File: src/rtl/tuser_pkg.sv
// Shared constants, FSM state encoding and the byte-to-beat helper for the
// ingress tuser capture block.
package tuser_pkg;

  localparam int TUSER_W    = 128;
  localparam int DATA_BYTES = 32;
  localparam int BEAT_W     = 12;
  localparam int CNT_W      = 32;
  localparam int LEN_LSB    = 0;
  localparam int LEN_MSB    = 15;
  localparam int LEN_W      = LEN_MSB - LEN_LSB + 1;

  typedef enum logic {
    WAIT_SOP = 1'b0,
    IN_PKT   = 1'b1
  } state_t;

  localparam logic [LEN_W:0] LEN_ONE = 1;

  // One extra bit of headroom so a 0xFFFF length cannot wrap before the shift.
  function automatic logic [LEN_W:0] bytes_to_beats(input logic [LEN_W-1:0] len,
                                                    input int unsigned  log2_bytes);
    logic [LEN_W:0] sum;
    sum = {1'b0, len} + (LEN_ONE << log2_bytes) - LEN_ONE;
    return sum >> log2_bytes;
  endfunction

endpackage

File: src/rtl/tuser_len_chk.sv
// Per-packet beat counter and length check against the tuser length field;
// produces the packet counter, error pulse and error counter.
module tuser_len_chk #(
  parameter int DATA_BYTES = tuser_pkg::DATA_BYTES,
  parameter int BEAT_W     = tuser_pkg::BEAT_W,
  parameter int CNT_W      = tuser_pkg::CNT_W
) (
  input  logic                        clk,
  input  logic                        rst_n,
  input  logic                        sop,
  input  logic                        mid,
  input  logic                        eop,
  input  logic [tuser_pkg::LEN_W-1:0] len,
  output logic [CNT_W-1:0]            pkt_cnt,
  output logic                        len_err,
  output logic [CNT_W-1:0]            err_cnt
);
  import tuser_pkg::*;

  localparam int unsigned       LOG2_BYTES = $clog2(DATA_BYTES);
  localparam logic [BEAT_W-1:0] BEAT_MAX   = '1;
  localparam logic [BEAT_W:0]   ONE_BEAT   = 1;

  logic [BEAT_W-1:0] beat_cnt;
  logic [BEAT_W-1:0] next_cnt;
  logic [BEAT_W:0]   exp_beats;
  logic [BEAT_W:0]   new_exp;

  assign new_exp  = (BEAT_W+1)'(bytes_to_beats(len, LOG2_BYTES));
  assign next_cnt = (beat_cnt == BEAT_MAX) ? BEAT_MAX : beat_cnt + 1'b1;

  // A single-beat packet is checked against the length it carries on that same
  // beat, since exp_beats has not been loaded yet.
  always_ff @(posedge clk or negedge rst_n) begin
    if (!rst_n) begin
      beat_cnt  <= '0;
      exp_beats <= '0;
      pkt_cnt   <= '0;
      len_err   <= 1'b0;
      err_cnt   <= '0;
    end else begin
      len_err <= 1'b0;
      if (sop) begin
        exp_beats <= new_exp;
        beat_cnt  <= BEAT_W'(1);
        if (eop) begin
          pkt_cnt <= pkt_cnt + 1'b1;
          if (new_exp != ONE_BEAT) begin
            len_err <= 1'b1;
            err_cnt <= err_cnt + 1'b1;
          end
        end
      end else if (mid) begin
        beat_cnt <= next_cnt;
        if (eop) begin
          pkt_cnt <= pkt_cnt + 1'b1;
          if ({1'b0, next_cnt} != exp_beats) begin
            len_err <= 1'b1;
            err_cnt <= err_cnt + 1'b1;
          end
        end
      end
    end
  end

endmodule

File: src/rtl/tuser_in_fsm.sv
// Ingress AXIS framing FSM: captures tuser on each SOP beat and presents it
// once as the SDNet input tuple; length checking lives in tuser_len_chk.
module tuser_in_fsm #(
  parameter int TUSER_W    = tuser_pkg::TUSER_W,
  parameter int DATA_BYTES = tuser_pkg::DATA_BYTES,
  parameter int BEAT_W     = tuser_pkg::BEAT_W,
  parameter int CNT_W      = tuser_pkg::CNT_W
) (
  input  logic               tin_aclk,
  input  logic               tin_arst,
  input  logic               tin_avalid,
  input  logic               tin_aready,
  input  logic               tin_tlast,
  input  logic [TUSER_W-1:0] tin_atuser,
  output logic               tin_valid,
  output logic [TUSER_W-1:0] tin_data,
  output logic [CNT_W-1:0]   tin_pkt_cnt,
  output logic               tin_len_err,
  output logic [CNT_W-1:0]   tin_err_cnt
);
  import tuser_pkg::*;

  state_t state;
  logic   beat;
  logic   sop;
  logic   mid;
  logic   eop;

  assign beat = tin_avalid & tin_aready;
  assign sop  = beat & (state == WAIT_SOP);
  assign mid  = beat & (state == IN_PKT);
  assign eop  = beat & tin_tlast;

  // tin_data is only ever loaded on an SOP beat, so it holds between packets.
  always_ff @(posedge tin_aclk or negedge tin_arst) begin
    if (!tin_arst) begin
      state     <= WAIT_SOP;
      tin_valid <= 1'b0;
      tin_data  <= '0;
    end else begin
      tin_valid <= 1'b0;
      case (state)
        WAIT_SOP: begin
          if (beat) begin
            tin_data  <= tin_atuser;
            tin_valid <= 1'b1;
            if (!tin_tlast) state <= IN_PKT;
          end
        end
        IN_PKT: begin
          if (beat && tin_tlast) state <= WAIT_SOP;
        end
        default: state <= WAIT_SOP;
      endcase
    end
  end

  tuser_len_chk #(
    .DATA_BYTES(DATA_BYTES),
    .BEAT_W    (BEAT_W),
    .CNT_W     (CNT_W)
  ) u_len_chk (
    .clk    (tin_aclk),
    .rst_n  (tin_arst),
    .sop    (sop),
    .mid    (mid),
    .eop    (eop),
    .len    (tin_atuser[LEN_MSB:LEN_LSB]),
    .pkt_cnt(tin_pkt_cnt),
    .len_err(tin_len_err),
    .err_cnt(tin_err_cnt)
  );

endmodule

File: config.mk
export PLATFORM = ihp-sg13g2
export DESIGN_NAME = tuser_in_fsm
export DESIGN_NICKNAME = d
export VERILOG_FILES = /design/src/rtl/tuser_pkg.sv /design/src/rtl/tuser_len_chk.sv /design/src/rtl/tuser_in_fsm.sv
export SDC_FILE = /design/constraint.sdc
export NUM_CORES = 1
export LEC_CHECK = 0
export ABC_CLOCK_PERIOD_IN_PS = 2100
export BUFFER_PORTS_ARGS = -buffer_cell sg13g2_buf_2
export CAP_MARGIN = 20
export CORE_ASPECT_RATIO = 1.75
export CORE_MARGIN = 30
export CORE_UTILIZATION = 47
export DETAILED_ROUTE_END_ITERATION = 8
export GPL_ROUTABILITY_DRIVEN = 0
export PLACE_DENSITY = 0.85
export SETUP_SLACK_MARGIN = 0.05
export SLEW_MARGIN = 10
export SYNTH_ARGS = -nofsm -noshare
export SYNTH_HDL_FRONTEND = slang
export SYNTH_SLANG_ARGS = --single-unit
File: constraint.sdc
create_clock -name tin_aclk -period 2.1 [get_ports tin_aclk]
set_input_delay 0.42 -clock tin_aclk [delete_from_list [all_inputs] [get_ports tin_aclk]]
set_output_delay 0.42 -clock tin_aclk [all_outputs]
set_load 0.03 [all_outputs]
==> out/metrics.yaml, run 1 <==
status: "finished clean"
totalWireLength_um: 40500
cp.required_ps: 2260
cp_max_fo: 8
drv_slew: 0
synth_cell_types: 28
crit_type: "register to register"
p_leak_uw: 1.09
postSynthNetCount: 918
finalClockSkew_ps: 10.2
antenna_found_initial: 0
final_common_cell: "buf_2"
yosysSeqAreaShare: 0.618
nets: 1330
vdd_drop_max_uv: 15300
numCtsBuffers: 33
placementRows: 67
io_pins: 327
die_x_um: 205
yosys_warnings: 1
most-common-layout-cells: "335 x buf_2, 219 x dfrbpq_1, 130 x mux2_1"
antennaDiodeCount: 0
firstDrtPassIters: 4
finalSetupTns_ps: 0
cts_max_path_buffers: 3
synthFlopType: "dfrbpq_1"
drv_fanout: 0
tap_cells: 0
maxCapViolCount: 0
grt_setup_unrepaired: "false"
hold_viol: 0
slew_headroom: 0.892
finalCritPeriodShare: 0.898
hold_class: "register to register"
die_area_um2: 64500
dpl_worst_slack_ps: 1.04
antenna_left: 0
syn_to_final_growth_pct: 27.9
synth_top_area_frac: 0.618
critPathCaptureType: "register"
drtIter0Drc: 411
grtUsagemetal3: 0.115
drc: 0
syn-cell-area_um2: 17400
cp.arrival_ps: 2040
hold_buffers: 0
synthTopCellsByArea: "dfrbpq_1 62%, mux2_1 14%, xnor2_1 3.5%, xor2_1 3.4%, buf_1 1.8%"
portBuffers: 326
root_buffer: "buf_8"
powerDensity_nw_per_um2: 586
die_y_um: 314
critPathLaunchType: "register"
htreeDepth: 2
avgViaCountPerCell: 5.89
grt_pass1_vias: 7280
netlist_instances: 785
drive_gt1_frac: 0.319
core-area_um2: 36700
period_needed_ps: 1890
vias: 7049
tightest_slew_ps: 271
synth-seq-cells: 219
cts_tree: "done"
yosysTopAreaCell: "dfrbpq_1"
wl_per_cell_um: 33.9
clk_pin_slew_ps: 30
grt-ovfl-total: 0
initial_core_util: 0.473
syn_avg_cell_area_um2: 22.1
dp_hpwl_um: 33700
grt.busiest_layer: "Metal2"
setup_slack_ps: 215
max_freq_ghz: 0.530
grt.metal2_usage: 0.216
grt_first_pass_wirelength_um: 58000
insertion_delay_ps: 300
grt_usage: 0.0805
cts.sinks: 219
grt_max_degree: 9
setup_violations: 0
grt_use_metal4: 0.00225
-- where the power goes --
group / switching, uW / internal [uW] / total [uW]
Clock: 1130 / 2170 / 3300
Combinational: 1500 / 1030 / 2540
Sequential: 400 / 6790 / 7200
-- per-stage QoR --
stage | instances | utilization | total power [uW] | area [um^2] | hold slack (ps)
after detailed placement | 1161 | 0.566 | 9810 | 20800 | 272
after global routing | 1196 | 0.605 | 13400 | 22200 | 277
after floorplan | 785 | - | 8640 | 17400 | 287
after global placement | 1161 | 0.566 | 9730 | 20800 | 266
final | 1196 | 0.605 | 13000 | 22200 | 283
after CTS | 1195 | 0.605 | 13100 | 22200 | 283
-- worst max-delay path: stages, from the launching register on --
cell and delay, ps:
dfrbpq_1 250, nand4_1 170, buf_1 150, nor3_2 130
buf_1 160, o21ai_1 90, nand3_1 50, a221oi_1 80
and4_1 140, buf_8 100, buf_8 80, nor4_1 190
xor2_1 160
-- area by class of cell --
| type | instances | area, um^2 |
|---|---|---|
| Clock buffer | 34 | 1430 |
| Fill cell | 1710 | 14500 |
| Inverter | 38 | 207 |
| Multi-Input combinational cell | 478 | 6060 |
| Sequential cell | 219 | 10700 |
| Timing Repair Buffer | 427 | 3800 |
-- final timing paths --
| check | depth (start not counted) | endpoint | from | slack [ps] |
|---|---|---|---|---|
| worst max-delay path | 12 | u_len_chk.err_cnt[3] | u_len_chk.beat_cnt[5] | 210 |
| worst min-delay path | 1 | u_len_chk.pkt_cnt[31] | u_len_chk.pkt_cnt[31] | 280 |
| worst max register to register | 12 | u_len_chk.err_cnt[3] | u_len_chk.beat_cnt[5] | 210 |
| worst min register to register | 1 | u_len_chk.pkt_cnt[31] | u_len_chk.pkt_cnt[31] | 280 |
| max in group asynchronous | 4 | tin_data[120] | tin_arst | 1050 |
| min in group asynchronous | 2 | tin_data[93] | tin_arst | 590 |
-- synth_stat cells (10+ instances only) --
cell	number
dfrbpq_1	219
mux2_1	130
buf_1	42
xnor2_1	42
xor2_1	41
nand2_1	39
inv_1	38
nor2_1	34
a21oi_1	32
nand3_1	28
nor3_1	23
nor4_1	23
o21ai_1	18
nand4_1	12
and2_1	10
-- routing by layer --
| layer | vias up | wire, um |
|---|---|---|
| Metal1 | 3700 | - |
| Metal2 | 3191 | 22500 |
| Metal3 | 158 | 16700 |
| Metal4 | 0 | 1260 |
| Metal5 | - | 0 |
-- registers in the layout, summed over array words and instances (netlist names) --
name                 count
u_len_chk.pkt_cnt       32
state                    1
u_len_chk.exp_beats     12
u_len_chk.beat_cnt      12
tin_valid                1
u_len_chk.len_err        1
tin_data               128
u_len_chk.err_cnt       32
-- cells by family (layout without fill, tap and decap cells) --
family          Yosys count  after routing  synth area share
xor+xnor                 83             83            0.0694
flops                   219            219             0.618
mux                     130            130             0.136
buf+inv                  88            499            0.0336
compound gates           60             60            0.0335
simple gates            205            205             0.110
-- timing repair --
action | in CTS | in global routing
setup endpoints to repair | 0 | 3
resized for setup | 0 | 1
setup buffers | 0 | 1
Power figures use the tool's default switching activity.
==> inputs of run 2 (changes only) <==
--- a/config.mk
+++ b/config.mk
@@ -14,6 +14,7 @@
 export DETAILED_ROUTE_END_ITERATION = 8
 export GPL_ROUTABILITY_DRIVEN = 0
 export PLACE_DENSITY = 0.85
+export RECOVER_POWER = 100
 export SETUP_SLACK_MARGIN = 0.05
 export SLEW_MARGIN = 10
 export SYNTH_ARGS = -nofsm -noshare
==> out/metrics.yaml, run 2 (synthesis gave the netlist of run 1 again) <==
status: "finished clean"
numCtsBuffers: 33  # unchanged
p_leak_uw: 1.08  # -0.83%
crit_chain: "and4_1, and4_1, nand2b_1, a221oi_1, nor4_1, and4_1, buf_8, buf_8, nor4_1, xor2_1"
portBuffers: 326  # unchanged
finalClockSkew_ps: 9.75  # -0.458 ps
hold_viol: 0  # unchanged
switching_share: 0.235  # +0.00252
maxCapViolCount: 0  # unchanged
htreeDepth: 2  # unchanged
critPathLaunchType: "register"
largest_reg_flops: 128  # unchanged
cp_slowest_stage_delay_ps: 290  # +40 ps
critPathCaptureType: "register"
path_delay_family: "simple AND/OR/NAND/NOR gates"
totalWireLength_um: 40300  # -0.59%
startpoint: "u_len_chk.beat_cnt[5]"
top_regs: "tin_data x128, u_len_chk.err_cnt x32, u_len_chk.pkt_cnt x32"
top_register: "tin_data"
setup.worst_path.end: "u_len_chk.err_cnt[3]"
path_depth: 10  # -2
die_y_um: 314  # unchanged
power_frac_clock: 0.256  # +0.003
period_needed_ps: 1910  # +25.4 ps
final_common_cell: "buf_1"
finalCritPeriodShare: 0.910  # +0.0121
insertion_delay_ps: 300  # about the same
syn_to_final_growth_pct: 25.6
drive_gt1_frac: 0.145  # -0.174
drc: 0  # unchanged
regArea_um2: 10700  # unchanged
powerDensity_nw_per_um2: 588  # +0.35%
r2r_slack_ps: 190  # -30 ps
die_x_um: 205  # unchanged
initial_core_util: 0.473  # unchanged
antenna_found_initial: 0  # unchanged
drv_slew: 0  # unchanged
cp.arrival_ps: 2070  # +30 ps
cpMostUsedCell: "and4_1"
r2r_cells: 10  # -2
vdd_drop_max_uv: 15300  # +0.19%
tap_cells: 0  # unchanged
multiInputGateArea_um2: 6050  # about the same
drv_fanout: 0  # unchanged
internal-power_uw: 9820  # -1.8%
dp.cells: 1161  # unchanged
tightest_slew_ps: 281  # +9.83 ps
dpl_worst_slack_ps: 1.04  # unchanged
grt_pass1_vias: 7280  # unchanged
setup_violations: 0  # unchanged
max_freq_ghz: 0.523  # -1.3%
grt_usage: 0.0805  # unchanged
grt-ovfl-total: 0  # unchanged
setup_slack_ps: 189  # -25.4 ps
cts.sinks: 219  # unchanged
p_seq_frac: 0.560  # +0.008
nets: 1330  # unchanged
grt_first_pass_wirelength_um: 58000  # unchanged
clk_pin_slew_ps: 30  # about the same
crit_type: "register to register"
finalSetupTns_ps: 0  # unchanged
nFillCells: 1847  # +8.0%
combPwrFrac: 0.184  # -0.011
cp_slowest_cell: "and4_1"
firstDrtPassIters: 4  # unchanged
drtIter0Drc: 418  # +1.7%
antenna_left: 0  # unchanged
io_pins: 327  # unchanged
cp_max_fo: 8  # unchanged
root_buffer: "buf_8"
hold_buffers: 0  # unchanged
cts_tree: "done"
die_area_um2: 64500  # unchanged
vias: 7063  # +0.20%
slew_headroom: 0.888  # -0.00392
r2r_start: "u_len_chk.beat_cnt[5]"
wl_per_cell_um: 33.7  # -0.59%
core-area_um2: 36700  # unchanged
cp_num_buf_inv: 2  # -2
most-common-layout-cells: "292 x buf_1, 219 x dfrbpq_1, 131 x buf_2"
avgViaCountPerCell: 5.91  # +0.20%
cts_max_path_buffers: 3  # unchanged
antennaDiodeCount: 0  # unchanged
placementRows: 67  # unchanged
hold_class: "register to register"
grt_max_degree: 9  # unchanged
dp_hpwl_um: 33700  # unchanged
finalPower_uw: 12800  # -1.5%
instances_no_fill: 1196  # unchanged
grt_setup_unrepaired: "false"
timing.rr.end: "u_len_chk.err_cnt[3]"
p_sw_uw: 3020  # -0.38%
cp.required_ps: 2260  # about the same
-- run 2: metrics by stage --
| stage | instance area (um^2) | hold slack [ps] | util |
|---|---|---|---|
| after floorplan | 17400 | 287 | - |
| after global placement | 20800 | 266 | 0.566 |
| after detailed placement | 20800 | 272 | 0.566 |
| after CTS | 22200 | 283 | 0.605 |
| after global routing | 21800 | 277 | 0.594 |
| final | 21800 | 280 | 0.594 |
-- run 2: cell type report --
cell class              instances  area share
repair buffers                427       0.156
inverters                      38     0.00948
multi-input cells             478       0.277
clock buffers                  34      0.0657
flip-flops and latches        219       0.492
-- run 2: repair_timing --
item	4_1_cts	5_1_grt
setup buffers	0	1
endpoints found under the setup margin	0	3
gates resized for setup	0	1
endpoints found under the hold margin	0	0
-- run 2: routing by layer --
metal	global-route usage	vias up	wire length (um)
Metal5	0	-	0
Metal4	0.00225	0	1300
Metal3	0.115	151	16700
Metal2	0.216	3209	22300
Metal1	-	3703	-
-- run 2: worst min-delay path by stage --
stage / start / endpoint / slack [ps] / cells past startpoint
finish: u_len_chk.pkt_cnt[31] / u_len_chk.pkt_cnt[31] / 280 / 1
global route: tin_atuser[113] / tin_data[113] / 280 / 2
CTS: u_len_chk.pkt_cnt[31] / u_len_chk.pkt_cnt[31] / 280 / 1
detailed placement: u_len_chk.pkt_cnt[31] / u_len_chk.pkt_cnt[31] / 270 / 1
global placement: u_len_chk.err_cnt[31] / u_len_chk.err_cnt[31] / 270 / 1
floorplan: u_len_chk.exp_beats[11] / u_len_chk.exp_beats[11] / 290 / 2
-- run 2: power by group through the flow --
| stage | logic, uW | registers (uW) | clock network, uW |
|---|---|---|---|
| finish | 2360 | 7180 | 3290 |
| global route | 2520 | 7270 | 3470 |
| CTS | 2570 | 7210 | 3320 |
| detailed placement | 2580 | 7230 | 0 |
| global placement | 2510 | 7210 | 0 |
| floorplan | 754 | 7880 | 0 |
==> inputs of run 3 (changes only) <==
--- a/config.mk
+++ b/config.mk
@@ -19,4 +19,5 @@
 export SLEW_MARGIN = 10
 export SYNTH_ARGS = -nofsm -noshare
 export SYNTH_HDL_FRONTEND = slang
+export SYNTH_HIERARCHICAL = 1
 export SYNTH_SLANG_ARGS = --single-unit
==> out/metrics.yaml, run 3 <==
status: "finished clean"
numCtsBuffers: 33  # unchanged
drc: 0  # unchanged
wl_per_cell_um: 34.1  # +1.3%
hold_buffers: 0  # unchanged
yosysMostFrequentCell: "dfrbpq_1"
postSynthNetCount: 910  # -0.87%
finalClockSkew_ps: 9.09  # -0.658 ps
most-common-layout-cells: "300 x buf_1, 217 x dfrbpq_1, 135 x buf_2"
yosysTopAreaCell: "dfrbpq_1"
totalWireLength_um: 41100  # +2.1%
antennaDiodeCount: 0  # unchanged
die_area_um2: 66400  # +2.9%
yosysSeqAreaShare: 0.595  # -0.0226
top_regs: "tin_data x128, u_len_chk/err_cnt x32, u_len_chk/pkt_cnt x32"
p_leak_uw: 1.15  # +6.0%
syn_avg_cell_area_um2: 23.2  # +4.9%
drv_slew: 0  # unchanged
cp_max_fo: 8  # unchanged
tap_cells: 0  # unchanged
synthTopCellsByArea: "dfrbpq_1 60%, mux2_1 13%, xnor2_1 3.4%, xor2_1 3.0%, buf_16 2.8%"
core-area_um2: 37900  # +3.2%
nets: 1340  # +0.75%
final_common_cell: "buf_1"
cts.sinks: 219  # unchanged
netlist_instances: 777  # -1.0%
die_y_um: 319  # +1.5%
critPathCaptureType: "register"
setup_slack_ps: 194  # +4.20 ps
synth_top_area_frac: 0.595  # -0.0226
clk_pin_slew_ps: 30  # about the same
final_area_um2: 22000  # +0.66%
grt-ovfl-total: 0  # unchanged
largest_reg_flops: 128  # unchanged
yosys_warnings: 4  # +3
grt_usage: 0.0807  # +0.000192
fin_util: 0.580  # -0.0144
drive_gt1_frac: 0.153  # +0.00792
setup_violations: 0  # unchanged
die_x_um: 208  # +1.3%
placementRows: 68  # +1.5%
dp_hpwl_um: 34400  # +2.0%
place_area_um2: 20900  # +0.54%
grt_pass1_vias: 7387  # +1.5%
portBuffers: 326  # unchanged
synth_cell_types: 37  # +32%
synth-seq-cells: 219  # unchanged
htreeDepth: 2  # unchanged
powerDensity_nw_per_um2: 559  # -5.0%
cp.arrival_ps: 2070  # about the same
initial_core_util: 0.476  # +0.00284
drtIter0Drc: 298  # -29%
top_register: "tin_data"
maxCapViolCount: 0  # unchanged
antenna_found_initial: 0  # unchanged
finalCritPeriodShare: 0.908  # -0.00200
hold_class: "primary input to register"
grt_max_degree: 9  # unchanged
cp.required_ps: 2270  # about the same
slew_headroom: 0.885  # -0.00353
firstDrtPassIters: 4  # unchanged
dpl_worst_slack_ps: 8.62  # +7.58 ps
tightest_slew_ps: 290  # +8.84 ps
critPathLaunchType: "register"
cts_tree: "done"
grt_setup_unrepaired: "false"
vdd_drop_max_uv: 12500  # -19%
max_freq_ghz: 0.525  # +0.22%
cts_max_path_buffers: 3  # unchanged
insertion_delay_ps: 300  # about the same
io_pins: 327  # unchanged
syn-cell-area_um2: 18000  # +3.8%
vias: 7151  # +1.2%
crit_type: "register to register"
syn_to_final_growth_pct: 21.9
drv_fanout: 0  # unchanged
ys_top_cells_by_count: "219 x dfrbpq_1, 132 x mux2_1, 42 x xnor2_1"
avgViaCountPerCell: 5.93  # +0.41%
hold_viol: 0  # unchanged
root_buffer: "buf_8"
grt_first_pass_wirelength_um: 59500  # +2.6%
period_needed_ps: 1910  # -4.20 ps
antenna_left: 0  # unchanged
synthFlopType: "dfrbpq_1"
[run 3: changes by cell type in the layout (fill, tap and decap cells not counted), sizes merged, moves of 7 or more]
cell / before / now
and2: 10 / 18
nor2b: 3 / 10
nand2: 40 / 31
buf: 461 / 472
nor4: 25 / 13
[run 3: final timing paths]
check / slack, ps / cells past startpoint / startpoint / end
setup / recovery: 190 / 12 / u_len_chk/beat_cnt[6] / u_len_chk/err_cnt[26]
min in group asynchronous: 690 / 2 / tin_arst / u_len_chk/beat_cnt[7]
hold / removal: 270 / 2 / tin_tlast / state
max in group asynchronous: 790 / 4 / tin_arst / tin_data[43]
hold reg to reg: 270 / 1 / u_len_chk/err_cnt[31] / u_len_chk/err_cnt[31]
setup reg to reg: 190 / 12 / u_len_chk/beat_cnt[6] / u_len_chk/err_cnt[26]
[run 3: timing repair]
item	CTS	global route
gates resized for setup	0	4
endpoints found under the setup margin	1	20
pin swaps	1	3
hold endpoints to repair	0	0
setup buffers	0	5
[run 3: per-stage QoR]
| stage | hold slack, ps | setup TNS, ps | cells | total power (uW) |
|---|---|---|---|---|
| 3_5_place_dp | 269 | 0 | 1167 | 9200 |
| 4_1_cts | 238 | 0 | 1201 | 12500 |
| 5_1_grt | 234 | 0 | 1206 | 12700 |
| 3_3_place_gp | 268 | 0 | 1167 | 9140 |
| 6_report | 265 | 0 | 1206 | 12300 |
| 2_1_floorplan | 268 | -225 | 777 | 8270 |
[run 3: cell families after synthesis]
family / after synthesis / share of synthesized area
AOI/OAI and AO/OA: 51 / 0.0281
buffers and inverters: 76 / 0.0635
xor gates and xnor gates: 79 / 0.0636
DFF: 219 / 0.595
and+or+nand+nor: 220 / 0.117
muxes: 132 / 0.133
[run 3: cell type report]
cell class              count  area (um^2)
repair buffers            438         3470
inverters                  33          180
flip-flops and latches    219        10700
clock buffers              34         1430
fillers                  1965        15900
multi-input cells         482         6150
[run 3: where the power goes]
part | switching [uW] | internal [uW]
sequential | 309 | 6630
combinational | 1290 | 744
clock | 1130 | 2170
[run 3: critical path: stages (launching register included)]
cell,delay [ps]
dfrbpq_1,260
nand4_1,120
buf_2,120
buf_1,110
nor4_2,210
nor4_1,80
nor3_1,140
or4_1,140
o21ai_1,80
buf_8,100
buf_2,100
nor3_1,160
xor2_1,150
[run 3: layer usage]
| layer | GRT usage | vias to the layer above | wire length [um] |
|---|---|---|---|
| Metal5 | 0 | - | 0 |
| Metal4 | 0.000522 | 0 | 1090 |
| Metal3 | 0.122 | 155 | 17700 |
| Metal2 | 0.209 | 3260 | 22300 |
| Metal1 | - | 3736 | - |
